### src/rtl/irq_priority_controller.sv
// rtl/irq_priority_controller.sv - nested rotating-priority interrupt controller core
module irq_priority_controller #(
  parameter int NUM_IRQ = 8,
  parameter int IDX_W   = $clog2(NUM_IRQ),
  parameter int VEC_W   = 8
) (
  input  logic                   clock,
  input  logic                   reset_n,
  input  logic [NUM_IRQ-1:0]     irq_in,
  input  logic                   level_mode,
  input  logic [VEC_W-IDX_W-1:0] vector_base,
  input  logic                   imr_wr,
  input  logic [NUM_IRQ-1:0]     imr_data,
  input  logic                   auto_eoi,
  input  logic                   rotate_on_aeoi,
  input  logic                   eoi_valid,
  input  logic                   eoi_specific,
  input  logic [IDX_W-1:0]       eoi_id,
  input  logic                   eoi_rotate,
  input  logic                   inta_pulse,
  output logic                   int_out,
  output logic                   vector_valid,
  output logic [VEC_W-1:0]       vector,
  output logic [NUM_IRQ-1:0]     irr,
  output logic [NUM_IRQ-1:0]     isr,
  output logic [NUM_IRQ-1:0]     imr
);

  typedef enum logic {S_IDLE, S_ACK1} state_t;

  state_t             r_state, w_state_nxt;
  logic [NUM_IRQ-1:0] r_irq_q, r_irr, r_isr, r_imr;
  logic [IDX_W-1:0]   r_lowest_ptr, r_ack_id;
  logic               r_spurious, r_int_out, r_vector_valid;
  logic [VEC_W-1:0]   r_vector;

  logic [NUM_IRQ-1:0] w_pend, w_isr_clr, w_isr_set, w_irr_clr, w_irr_nxt, w_isr_nxt;
  logic               w_cand_found, w_svc_found;
  logic [IDX_W-1:0]   w_cand_idx, w_cand_rank, w_svc_idx, w_svc_rank;
  logic [IDX_W-1:0]   w_ptr_nxt, w_ack_id_nxt;
  logic               w_spur_nxt, w_int_nxt, w_vv_nxt;
  logic [VEC_W-1:0]   w_vec_nxt;

  // Line index holding priority rank k; rank 0 is the line just after lowest_ptr.
  function automatic logic [IDX_W-1:0] f_rot(input logic [IDX_W-1:0] ptr, input int k);
    int s;
    s = int'(ptr) + 1 + k;
    if (s >= NUM_IRQ) s = s - NUM_IRQ;
    return IDX_W'(s);
  endfunction

  assign w_pend = r_irr & ~r_imr;

  always_comb begin
    w_cand_found = 1'b0;
    w_cand_idx   = '0;
    w_cand_rank  = '0;
    w_svc_found  = 1'b0;
    w_svc_idx    = '0;
    w_svc_rank   = '0;
    for (int k = 0; k < NUM_IRQ; k++) begin
      if (!w_cand_found && w_pend[f_rot(r_lowest_ptr, k)]) begin
        w_cand_found = 1'b1;
        w_cand_idx   = f_rot(r_lowest_ptr, k);
        w_cand_rank  = IDX_W'(k);
      end
      if (!w_svc_found && r_isr[f_rot(r_lowest_ptr, k)]) begin
        w_svc_found = 1'b1;
        w_svc_idx   = f_rot(r_lowest_ptr, k);
        w_svc_rank  = IDX_W'(k);
      end
    end
  end

  always_comb begin
    w_state_nxt  = r_state;
    w_isr_clr    = '0;
    w_isr_set    = '0;
    w_irr_clr    = '0;
    w_ptr_nxt    = r_lowest_ptr;
    w_ack_id_nxt = r_ack_id;
    w_spur_nxt   = r_spurious;
    w_int_nxt    = 1'b0;
    w_vv_nxt     = 1'b0;
    w_vec_nxt    = r_vector;

    if (eoi_valid) begin
      if (eoi_specific) begin
        if (int'(eoi_id) < NUM_IRQ) begin
          w_isr_clr[eoi_id] = 1'b1;
          if (eoi_rotate) w_ptr_nxt = eoi_id;
        end
      end else if (w_svc_found) begin
        w_isr_clr[w_svc_idx] = 1'b1;
        if (eoi_rotate) w_ptr_nxt = w_svc_idx;
      end
    end

    case (r_state)
      S_IDLE: begin
        if (inta_pulse) begin
          w_state_nxt = S_ACK1;
          if (w_cand_found) begin
            w_ack_id_nxt          = w_cand_idx;
            w_spur_nxt            = 1'b0;
            w_isr_set[w_cand_idx] = 1'b1;
            if (!level_mode) w_irr_clr[w_cand_idx] = 1'b1;
          end else begin
            w_ack_id_nxt = IDX_W'(NUM_IRQ - 1);
            w_spur_nxt   = 1'b1;
          end
        end else begin
          w_int_nxt = w_cand_found && (!w_svc_found || (w_cand_rank < w_svc_rank));
        end
      end
      S_ACK1: begin
        if (inta_pulse) begin
          w_state_nxt = S_IDLE;
          w_vv_nxt    = 1'b1;
          w_vec_nxt   = {vector_base, r_ack_id};
          if (auto_eoi && !r_spurious) begin
            w_isr_clr[r_ack_id] = 1'b1;
            if (rotate_on_aeoi) w_ptr_nxt = r_ack_id;
          end
        end
      end
      default: w_state_nxt = S_IDLE;
    endcase
  end

  // EOI clears land before the acknowledge set, so a same-bit collision leaves it set.
  assign w_isr_nxt = (r_isr & ~w_isr_clr) | w_isr_set;
  assign w_irr_nxt = level_mode ? irq_in : ((r_irr | (irq_in & ~r_irq_q)) & ~w_irr_clr);

  always_ff @(posedge clock) begin
    if (!reset_n) begin
      r_state        <= S_IDLE;
      r_irq_q        <= '0;
      r_irr          <= '0;
      r_isr          <= '0;
      r_imr          <= '1;
      r_lowest_ptr   <= IDX_W'(NUM_IRQ - 1);
      r_ack_id       <= '0;
      r_spurious     <= 1'b0;
      r_int_out      <= 1'b0;
      r_vector_valid <= 1'b0;
      r_vector       <= '0;
    end else begin
      r_state        <= w_state_nxt;
      r_irq_q        <= irq_in;
      r_irr          <= w_irr_nxt;
      r_isr          <= w_isr_nxt;
      if (imr_wr) r_imr <= imr_data;
      r_lowest_ptr   <= w_ptr_nxt;
      r_ack_id       <= w_ack_id_nxt;
      r_spurious     <= w_spur_nxt;
      r_int_out      <= w_int_nxt;
      r_vector_valid <= w_vv_nxt;
      r_vector       <= w_vec_nxt;
    end
  end

  assign int_out      = r_int_out;
  assign vector_valid = r_vector_valid;
  assign vector       = r_vector;
  assign irr          = r_irr;
  assign isr          = r_isr;
  assign imr          = r_imr;

endmodule

### config.mk
export PLATFORM = asap7
export DESIGN_NAME = irq_priority_controller
export DESIGN_NICKNAME = d
export VERILOG_FILES = /design/src/rtl/irq_priority_controller.sv
export SDC_FILE = /design/constraint.sdc
export NUM_CORES = 1
export LEC_CHECK = 0
export ABC_CLOCK_PERIOD_IN_PS = 967
export BUFFER_PORTS_ARGS = -buffer_cell BUFx2_ASAP7_75t_R
export CAP_MARGIN = 10
export CORE_MARGIN = 1.5
export CORE_UTILIZATION = 43
export CORNER = BC
export CTS_CLUSTER_SIZE = 10
export DETAILED_ROUTE_END_ITERATION = 12
export HOLD_SLACK_MARGIN = 8.0
export MAX_ROUTING_LAYER = M5
export PLACE_DENSITY = 0.67
export SLEW_MARGIN = 20
export SYNTH_ARGS = -nofsm -noshare
export SYNTH_HDL_FRONTEND = slang
export SYNTH_SLANG_ARGS = --single-unit
### constraint.sdc
# times in ps, capacitances in fF
create_clock -name clock -period 967 [get_ports clock]
set_input_delay 0 -clock clock [delete_from_list [all_inputs] [get_ports clock]]
set_output_delay 0 -clock clock [all_outputs]
set_load 2 [all_outputs]
==> results by group, run 1 <==
Status
  • Status: completed

Synth
  • Post-Syn Area: 63.20 um2
  • Adder-cell share of the synthesized area: 0%
  • Largest family of logic cells by synthesized area: simple AND/OR/NAND/NOR gates
  • Post-synthesis xor/xnor area fraction: 1.522%
  • Synth area leader: DFFHQNx1
  • Seq/Total Area, Yosys: 23.07%
  • Top FF cell, synth: DFFHQNx1
  • Mapped Avg Cell Area: 0.1141 um2
  • Syn Inst Count: 554
  • Compound-gate portion of the synthesized area: 28.65%
  • FFs w/ async S/R, synth: 0%
  • Post-synthesis simple-gate area fraction: 39.10%
  • Synth warn: 1
  • Share of the synthesized area in the top cell type: 23.07%
  • Synth Register Bits: 50
  • Area contributors post-synth: DFFHQNx1 (23%), NAND2x1 (7.8%), OR3x1 (6.5%)
  • Synth unique cells: 41
  • Top cells by count, synth: INVx1 (56), NAND2x1 (56), DFFHQNx1 (50), OR3x1 (47), AND3x1 (36)
  • Post-synth net total: 588

STA
  • Achievable Freq: 2266 MHz
  • RSZ-0062 raised after global routing: no
  • Fin crit share: 45.64%
  • Total negative slack: 0 ps
  • Rel. slew slack: 51.37%
  • Slew Limit Fails: 0
  • Worst-margin pin slew: 155.6 ps
  • Final setup vio count: 0
  • Hold Vio Cnt, Final: 0
  • Tmin final: 441.3 ps
  • Clock Skew: 3.873 ps

Place
  • Hpwl dp: 1271 um
  • Post-placement cell area: 68.42 um2
  • GPL Wtd Cong: 0.6590
  • Port Buf Inserts: 67

Layout
  • Ant. Diodes: 0
  • Nets@finish: 734
  • Share of cells above drive strength 1: 45.51%
  • Final instance area: 77.01 um2
  • Syn-to-layout area delta: 21.85%
  • Post-layout util: 53.59%

Die
  • Starting Density: 43.98%
  • Standard-cell rows: 44
  • I/O pin total: 68
  • Core area: 143.7 um2
  • Die Ht: 15.12 um
  • Die W: 15.12 um
  • Die area: 228.7 um2

Critical path
  • R2R Path Start: r_lowest_ptr[0]
  • R2R Setup Slk: 526 ps
  • Cell count of the worst reg-to-reg path: 11
  • CP endpoint kind: flop
  • Reg2reg end: irr[2]
  • Worst Path Max Fanout: 27
  • Worst setup endpoint: irr[2]
  • Critical path class: flop to flop
  • CP startpoint: r_lowest_ptr[0]
  • CP arrival: 480 ps
  • Startpoint type of the worst setup path: flop
  • Worst Path Required: 1006 ps

Routing
  • M3 routed WL: 855 um
  • Vias: 5963
  • Post-route ant nets: 0
  • 1st-iter DRT viols: 146
  • Vias per cell: 7.558
  • Drt drc: 0
  • Total Wirelength: 1689 um
  • Drt pass-1 iters: 4
  • DR WL/cell: 2.141 um
  • M4 wire len: 168 um
  • M2 WL: 607 um

Power and ir drop
  • Overall power: 0.0003499 W
  • Combinational fraction of design power: 55.8%
  • Worst VDD drop: 1.230 mV
  • Part of the power in registers: 27.8%
  • Sw Share: 41.38%
  • Share of power burned in the clock network: 16.4%
  • Power Internal: 0.0002051 W
  • Leakage: 51.57 nW
  • Pwr Density: 4544 nW/um2
  • Sw Pwr: 0.0001448 W

Clocking
  • # Post-CTS Setup Buffers: 0
  • Reg clk slew, reported paths: 24 ps
  • Clock Sinks: 50
  • Root buf cell: BUFx4
  • Worst-case clock buffer depth: 2
  • Num CTS Buffers: 5
  • Worst-Skew Late Latency: 46 ps
  • CTS tree: built
  • H-tree lvl count: 2

Worst hold path
  • Worst Hold Class: primary input to flop

GRT
  • Tot GR Track Use: 11.36%
  • Vias in the first global route: 5522
  • Pin count of the biggest net entering global routing: 47
  • Total grt overflow: 0
  • First-pass GRT wire length: 2659 um

Flow run
  • Max-cap violation count: 0
-- logic make-up after synthesis --
| family | count (synthesis) |
|---|---|
| simple gates | 265 |
| compound gates | 148 |
| buf+inv | 85 |
| flops | 50 |
| xor+xnor | 6 |
-- repair_timing --
| action | CTS | global route |
|---|---|---|
| hold endpoints to repair | 50 | 0 |
| hold buffers | 99 | 0 |
| resized for setup | 0 | 0 |
-- final cells by class --
type,count,area (um2)
Multi-Input combinational cell,419,43.78
Clock buffer,6,0.9477
Clock inverter,2,0.4228
Inverter,57,2.522
Tap cell,88,2.566
Sequential cell,50,14.58
Fill cell,729,66.69
Timing Repair Buffer,167,12.19
-- sequential cells by signal, summed over array words and instances (netlist names) --
register and flops:
imr 8, irr 8, isr 8, r_irq_q 8
vector 8, r_ack_id 3, r_lowest_ptr 3, int_out 1
r_spurious 1, r_state 1, vector_valid 1
-- routing by layer --
| layer | track usage [%] | up-vias | part of all wire [%] |
|---|---|---|---|
| M5 | 2.235 | 0 | 3.5 |
| M6 | - | 0 | 0 |
| M2 | 18.97 | 3179 | 36 |
| M1 | - | 2318 | - |
| M3 | 18.64 | 401 | 51 |
| M4 | 2.191 | 65 | 9.9 |
| M7 | - | - | 0 |
-- worst min path at each step --
stage	to	slack, ps	startpoint	depth (start not counted)
2_1_floorplan	vector_valid	0.008	inta_pulse	1
3_3_place_gp	r_irq_q[3]	17	irq_in[3]	2
3_5_place_dp	r_irq_q[3]	18	irq_in[3]	2
4_1_cts	imr[0]	8	imr_wr	4
5_1_grt	r_lowest_ptr[0]	10	rotate_on_aeoi	5
6_report	imr[0]	10	imr_wr	4
-- stage by stage --
stage	worst slack, ps	hold WS (ps)	instances
finish	525.7	10.04	789
global route	519.7	10.43	789
detailed placement	547.1	17.67	682
CTS	534.1	8.074	789
global placement	554.9	17.43	682
floorplan	644.0	0.008376	554
-- layout by cell type, fill, tap and decap left out, types with 7 or more instances in the layout --
cell type | netlist | routed
DFFHQNx1 | 50 | 50
AND4x1 | 16 | 16
OA211x2 | 31 | 31
OAI21x1 | 8 | 8
NAND3x1 | 7 | 7
OR3x1 | 47 | 47
NAND2x1 | 56 | 56
AND5x1 | 8 | 8
AO32x1 | 11 | 11
AO22x1 | 8 | 8
OR2x2 | 26 | 26
AO21x1 | 19 | 19
AND2x2 | 35 | 35
AOI21x1 | 12 | 12
AND3x1 | 36 | 36
NOR2x1 | 12 | 12
BUFx2 | 21 | 166
OA21x2 | 28 | 28
INVx1 | 56 | 56
OR4x1 | 12 | 12
-- critical path, cell delays in order (launching register included) --
cell and delay, ps:
DFFHQNx1 101, INVx3 42, OR3x2 42, AO33x2 32
AO221x2 33, AND3x2 21, AO32x1 30, OR4x1 34
AND3x1 33, AO32x1 29, AOI21x1 9, BUFx2 17
-- power by group through the flow --
| stage | registers (W) | logic (W) | clock network [W] |
|---|---|---|---|
| floorplan | 0.0000954 | 0.000165 | 0 |
| global placement | 0.000100 | 0.000182 | 0 |
| detailed placement | 0.000100 | 0.000183 | 0 |
| CTS | 0.0000973 | 0.000193 | 0.0000577 |
| global route | 0.0000980 | 0.000202 | 0.0000594 |
| finish | 0.0000974 | 0.000195 | 0.0000573 |
Power figures use the tool's default switching activity.
==> run 2, diff against run 1 <==
--- a/config.mk
+++ b/config.mk
@@ -5,7 +5,7 @@
 export SDC_FILE = /design/constraint.sdc
 export NUM_CORES = 1
 export LEC_CHECK = 0
-export ABC_CLOCK_PERIOD_IN_PS = 967
+export ABC_CLOCK_PERIOD_IN_PS = 360
 export BUFFER_PORTS_ARGS = -buffer_cell BUFx2_ASAP7_75t_R
 export CAP_MARGIN = 10
 export CORE_MARGIN = 1.5
@@ -15,7 +15,7 @@
 export DETAILED_ROUTE_END_ITERATION = 12
 export HOLD_SLACK_MARGIN = 8.0
 export MAX_ROUTING_LAYER = M5
-export PLACE_DENSITY = 0.67
+export PLACE_DENSITY = 0.7
 export SLEW_MARGIN = 20
 export SYNTH_ARGS = -nofsm -noshare
 export SYNTH_HDL_FRONTEND = slang
==> constraint.sdc (replaced) <==
# times in ps, capacitances in fF
create_clock -name clock -period 360 [get_ports clock]
set_input_delay 0 -clock clock [delete_from_list [all_inputs] [get_ports clock]]
set_output_delay 0 -clock clock [all_outputs]
set_load 2 [all_outputs]
==> results by group, run 2 (synthesized netlist as in run 1, its figures left out) <==
Layout
  • Post-layout util: 54.97% (+1.4 points)
  • Seq. cell area: 14.61 um2 (+0.20%)
  • Nets@finish: 756 (+3.0%)
  • Most frequent cells in the layout: BUFx2 (172), NAND2x1 (56), INVx1 (56)
  • Fill cell count: 713 (-2.2%)
  • Most common cell after layout, fill and taps aside: BUFx2
  • Share of cells above drive strength 1: 47.44% (+1.9 points)
  • Ant. Diodes: 0 (unchanged)
  • Syn-to-layout area delta: 24.98%
  • Multi-input gate area: 43.78 um2 (unchanged)

Clocking
  • Worst-Skew Late Latency: 46 ps (about the same)
  • CTS tree: built
  • Root buf cell: BUFx4
  • Reg clk slew, reported paths: 23 ps (about the same)
  • Worst-case clock buffer depth: 2 (unchanged)
  • H-tree lvl count: 2 (unchanged)
  • Clock Sinks: 50 (unchanged)
  • Num CTS Buffers: 5 (unchanged)

Critical path
  • CP endpoint kind: flop
  • CP arrival: 399 ps (-81 ps)
  • Startpoint type of the worst setup path: flop
  • Worst Path Max Fanout: 11 (-59%)
  • Worst Path Required: 407 ps (-599 ps)
  • Critical path class: flop to flop

Power and ir drop
  • Pwr Density: 12130 nW/um2 (+170%)
  • Share of power burned in the clock network: 16.2% (-0.2 points)
  • Part of the power in registers: 26.7% (-1.1 points)
  • Sw Share: 41.05% (-0.32 points)
  • Overall power: 0.0009581 W (+170%)
  • Power Internal: 0.0005647 W (+180%)
  • Sw Pwr: 0.0003933 W (+170%)
  • Leakage: 53.78 nW (+4.3%)
  • Combinational fraction of design power: 57.1% (+1.3 points)
  • Worst VDD drop: 3.741 mV (+200%)

Routing
  • 1st-iter DRT viols: 187 (+28%)
  • Post-route ant nets: 0 (unchanged)
  • Total Wirelength: 1716 um (+1.6%)
  • Drt pass-1 iters: 4 (unchanged)
  • Drt drc: 0 (unchanged)
  • DR WL/cell: 2.116 um (-1.2%)
  • Vias per cell: 7.556 (about the same)
  • Vias: 6128 (+2.8%)

Place
  • GPL Wtd Cong: 0.6293 (-4.5%)
  • Port Buf Inserts: 67 (unchanged)
  • Hpwl dp: 1287 um (+1.2%)

STA
  • Hold Vio Cnt, Final: 0 (unchanged)
  • Fin crit share: 97.96% (+52 points)
  • Clock Skew: 3.743 ps (-0.1294 ps)
  • Final setup vio count: 0 (unchanged)
  • Worst-margin pin slew: 127.5 ps (-28.15 ps)
  • Achievable Freq: 2836 MHz (+25%)
  • Total negative slack: 0 ps (unchanged)
  • Tmin final: 352.6 ps (-88.66 ps)
  • Rel. slew slack: 60.17% (+8.8 points)
  • RSZ-0062 raised after global routing: no
  • Slew Limit Fails: 0 (unchanged)

Die
  • Die W: 15.12 um (unchanged)
  • Standard-cell rows: 44 (unchanged)
  • Die area: 228.7 um2 (unchanged)
  • Core area: 143.7 um2 (unchanged)
  • Die Ht: 15.12 um (unchanged)
  • Starting Density: 43.98% (unchanged)
  • I/O pin total: 68 (unchanged)

GRT
  • Pin count of the biggest net entering global routing: 35 (-26%)
  • Total grt overflow: 0 (unchanged)
  • Vias in the first global route: 5663 (+2.6%)
  • First-pass GRT wire length: 2720 um (+2.3%)
  • Tot GR Track Use: 11.69% (+0.33 points)

Flow run
  • Max-cap violation count: 0 (unchanged)

Worst hold path
  • Worst Hold Class: primary input to flop

Status
  • Status: completed
-- run 2: changes by cell type in the layout (fill, tap and decap cells not counted) --
cell      change
DFFHQNx1      -2
DFFHQNx2      +2
BUFx3        +14
BUFx6f        +2
BUFx2         +6
-- run 2: layout make-up --
cell class              count  share of cell area, %
multi-input cells         419                  55.43
flip-flops and latches     50                  18.49
well taps                  88                  3.248
repair buffers            189                  17.90
clock buffers               6                  1.200
clock inverters             2                 0.5353
inverters                  57                  3.193
-- run 2: critical path: stages (launching register included) --
cell,delay [ps]
DFFHQNx2,56
BUFx3,26
OR3x1,32
AO33x2,36
OR3x1,31
AND4x1,21
AO32x1,32
OR4x1,34
NAND3x1,31
AO32x1,28
AOI21x1,7
BUFx2,18
-- run 2: worst paths after layout --
kind	to	start	slack [ps]	depth (start not counted)
setup / recovery	irr[0]	r_lowest_ptr[0]	7	11
hold / removal	r_lowest_ptr[2]	eoi_specific	11	5
setup reg to reg	irr[0]	r_lowest_ptr[0]	7	11
hold reg to reg	vector[0]	vector[0]	52	2
-- run 2: metrics by stage --
| stage | area, um2 | hold slack [ps] | std cells | setup WS (ps) |
|---|---|---|---|---|
| 2_1_floorplan | 63.20 | 0.008376 | 554 | 37.04 |
| 3_3_place_gp | 69.94 | 17.42 | 698 | 12.45 |
| 3_5_place_dp | 69.94 | 17.86 | 698 | 11.10 |
| 4_1_cts | 78.97 | 8.547 | 811 | 8.210 |
| 5_1_grt | 78.99 | 11.86 | 811 | 2.351 |
| 6_report | 78.99 | 10.64 | 811 | 7.360 |
-- run 2: metal layers --
| layer | global-route usage [%] | up-vias | share of wire [%] | wire (um) |
|---|---|---|---|---|
| M7 | - | - | 0 | 0 |
| M3 | 20.73 | 440 | 54 | 931 |
| M1 | - | 2362 | - | - |
| M5 | 2.074 | 0 | 2.9 | 50 |
| M6 | - | 0 | 0 | 0 |
| M4 | 1.932 | 65 | 9.5 | 163 |
| M2 | 18.21 | 3261 | 33 | 570 |
-- run 2: repair_timing --
action,in CTS,in global routing
endpoints found under the setup margin,0,2
endpoints found under the hold margin,50,0
gates resized for setup,0,2
setup buffers,0,0
hold buffers,105,0
-- run 2: power by group through the flow --
stage	combinational, W	clock, W	sequential (W)
floorplan	0.000444	0	0.000256
global placement	0.000512	0	0.000263
detailed placement	0.000514	0	0.000264
CTS	0.000542	0.000156	0.000255
global route	0.000568	0.000161	0.000257
finish	0.000548	0.000155	0.000256
==> run 3, diff against run 2 <==
--- a/config.mk
+++ b/config.mk
@@ -5,6 +5,7 @@
 export SDC_FILE = /design/constraint.sdc
 export NUM_CORES = 1
 export LEC_CHECK = 0
+export ABC_AREA = 1
 export ABC_CLOCK_PERIOD_IN_PS = 360
 export BUFFER_PORTS_ARGS = -buffer_cell BUFx2_ASAP7_75t_R
 export CAP_MARGIN = 10
@@ -15,7 +16,7 @@
 export DETAILED_ROUTE_END_ITERATION = 12
 export HOLD_SLACK_MARGIN = 8.0
 export MAX_ROUTING_LAYER = M5
-export PLACE_DENSITY = 0.7
+export PLACE_DENSITY = 0.69
 export SLEW_MARGIN = 20
 export SYNTH_ARGS = -nofsm -noshare
 export SYNTH_HDL_FRONTEND = slang
==> results by group, run 3 <==
GRT
  • Pin count of the biggest net entering global routing: 25 (-29%)
  • Grt M4 use: 1.443% (-0.49 points)
  • Total grt overflow: 0 (unchanged)
  • GRT M3 Usage: 17.93% (-2.8 points)
  • First-pass GRT wire length: 2616 um (-3.8%)
  • Grt peak-use layer: M3
  • Grt M2 use: 17.02% (-1.2 points)
  • Tot GR Track Use: 10.38% (-1.3 points)
  • Vias in the first global route: 5646 (-0.30%)

Power and ir drop
  • Worst VDD drop: 2.988 mV (-20%)
  • Pwr Density: 13720 nW/um2 (+13%)
  • Leakage: 53.09 nW (-1.3%)

Critical path
  • Max incr delay on CP: 41 ps (-15 ps)
  • Worst Path Max Fanout: 19 (+8)
  • Worst Path Buf+Inv: 4 (+2)
  • Most used cell, CP: NAND2x1
  • Startpoint type of the worst setup path: flop
  • Critical path class: flop to flop
  • CP cell instances: BUFx6f, INVx6, AO21x1, NAND2x1, NAND2x1, NAND2x1, OR2x2, AND2x2, INVx1, NOR3x2, NAND2x2, NOR2x1, NAND2x1, NAND2x1, NAND3x1, AOI21x1, BUFx2
  • Worst Path Required: 400 ps (-7 ps)
  • Slowest cell on crit path: DFFHQNx1
  • CP arrival: 387 ps (-13 ps)
  • Crit path max-delay family: simple AND/OR/NAND/NOR gates
  • CP endpoint kind: flop

Clocking
  • Clock Sinks: 50 (unchanged)
  • Worst-Skew Late Latency: 45 ps (about the same)
  • Root buf cell: BUFx4
  • H-tree lvl count: 2 (unchanged)
  • CTS tree: built
  • Worst-case clock buffer depth: 2 (unchanged)
  • Reg clk slew, reported paths: 24 ps (about the same)
  • Num CTS Buffers: 5 (unchanged)

STA
  • Total negative slack: 0 ps (unchanged)
  • RSZ-0062 raised after global routing: no
  • Fin crit share: 96.40% (-1.6 points)
  • Tmin final: 347.0 ps (-5.605 ps)
  • Hold Vio Cnt, Final: 0 (unchanged)
  • Slew Limit Fails: 0 (unchanged)
  • Rel. slew slack: 79.76% (+20 points)
  • Worst-margin pin slew: 64.78 ps (-62.68 ps)
  • Final setup vio count: 0 (unchanged)
  • Achievable Freq: 2882 MHz (+1.6%)
  • Clock Skew: 3.872 ps (+0.1291 ps)

Synth
  • Synth area leader: DFFHQNx1
  • Synth warn: 1 (unchanged)
  • Syn Inst Count: 612 (+10%)
  • Area contributors post-synth: DFFHQNx1 (21%), NAND2x1 (13%), AOI21x1 (9.2%)
  • Synth unique cells: 38 (-7.3%)
  • Post-synth net total: 646 (+9.9%)
  • Count leader, synth: NAND2x1
  • FFs w/ async S/R, synth: 0% (unchanged)
  • Mapped Avg Cell Area: 0.1124 um2 (-1.4%)
  • Top cells by count, synth: NAND2x1 (99), INVx1 (82), AO21x1 (59), AOI21x1 (54), OAI21x1 (52)
  • Synth Register Bits: 50 (unchanged)
  • Post-Syn Area: 68.82 um2 (+8.9%)
  • Seq/Total Area, Yosys: 21.19% (-1.9 points)
  • Top FF cell, synth: DFFHQNx1
  • Share of the synthesized area in the top cell type: 21.19% (-1.9 points)

Layout
  • Ant. Diodes: 0 (unchanged)
  • Seq. cell area: 14.59 um2 (about the same)
  • Multi-input gate area: 47.92 um2 (+9.5%)
  • Share of cells above drive strength 1: 37.53% (-9.9 points)
  • Nets@finish: 835 (+10%)
  • Fill cell count: 810 (+14%)
  • Most frequent cells in the layout: BUFx2 (179), NAND2x1 (99), INVx1 (82)
  • Syn-to-layout area delta: 24.32%
  • Most common cell after layout, fill and taps aside: BUFx2
  • Non-filler cells, final: 894 (+10%)

Die
  • I/O pin total: 68 (unchanged)
  • Die area: 244.9 um2 (+7.1%)
  • Standard-cell rows: 46 (+4.5%)
  • Starting Density: 43.85% (-0.13 points)
  • Die Ht: 15.65 um (+3.5%)
  • Die W: 15.65 um (+3.5%)
  • Core area: 156.9 um2 (+9.2%)

Routing
  • Vias: 5801 (-5.3%)
  • DR WL/cell: 1.806 um (-15%)
  • Total Wirelength: 1615 um (-5.9%)
  • Drt drc: 0 (unchanged)
  • 1st-iter DRT viols: 79 (-58%)
  • Vias per cell: 6.489 (-14%)
  • Post-route ant nets: 0 (unchanged)
  • Drt pass-1 iters: 3 (-1)

Place
  • Port Buf Inserts: 67 (unchanged)
  • DP Cell Count: 758 (+8.6%)
  • Hpwl dp: 1267 um (-1.5%)
  • GPL Wtd Cong: 0.6140 (-2.4%)

Worst hold path
  • Worst Hold Class: primary input to flop

Status
  • Status: completed

Flow run
  • Max-cap violation count: 0 (unchanged)
## run 3: area by class of cell
class,instances,area share (%)
inverters,92,4.993
flip-flops and latches,50,17.06
clock buffers,6,0.6817
repair buffers,202,17.86
well taps,92,3.136
multi-input cells,450,56.02
clock inverters,2,0.2556
## run 3: kinds of logic after synthesis
family,Yosys count,synth area share [%]
AO/OA/AOI/OAI,192,30.32
XOR/XNOR,4,0.9322
buffers and inverters,112,9.174
flip-flops,50,21.19
AND/OR/NAND/NOR,254,38.39
## run 3: worst min-delay path: cells and delay by family
family | cells | cell delay, ps
buffers and inverters | 2 | 38
and+or+nand+nor | 2 | 25
AOI/OAI and AO/OA | 1 | 5
## run 3: where the power goes
group	total (W)	internal (W)	switching, W
sequential	0.000253	0.000236	0.0000168
combinational	0.000804	0.000297	0.000507
clock	0.000117	0.0000423	0.0000752
total	0.00117	0.000576	0.000599
## run 3: metrics by stage
stage	cell area [um2]	utilization (%)	total power (W)	hold WS, ps	worst slack, ps
6_report	85.56	54.52	0.001174	10.37	12.96
3_5_place_dp	75.01	47.80	0.0009910	14.43	10.76
4_1_cts	83.91	53.47	0.001130	10.14	3.995
5_1_grt	85.56	54.52	0.001215	11.26	0.4565
2_1_floorplan	68.82	-	0.0009093	2.601	40.71
3_3_place_gp	75.01	47.80	0.0009845	14.25	14.17
## run 3: worst paths after layout
| check | start | end | slack [ps] | depth (start not counted) |
|---|---|---|---|---|
| worst max-delay path | r_lowest_ptr[0] | isr[6] | 13 | 17 |
| worst min-delay path | reset_n | irr[5] | 10 | 5 |
| worst max register to register | r_lowest_ptr[0] | isr[6] | 13 | 17 |
| worst min register to register | vector[2] | vector[2] | 46 | 2 |
## run 3: layer usage
metal | routed length (um) | vias to the layer above | share of wire (%)
M7 | 0 | - | 0
M6 | 0 | 0 | 0
M5 | 48 | 0 | 3.0
M4 | 115 | 58 | 7.1
M3 | 864 | 279 | 53
M2 | 586 | 3086 | 36
M1 | - | 2378 | -
## run 3: what timing repair did
item                                    in CTS  in global routing
endpoints found under the setup margin       0                 10
setup buffers                                0                 17
resized for setup                            0                  2
hold endpoints to repair                    49                  0
hold buffers                               111                  0
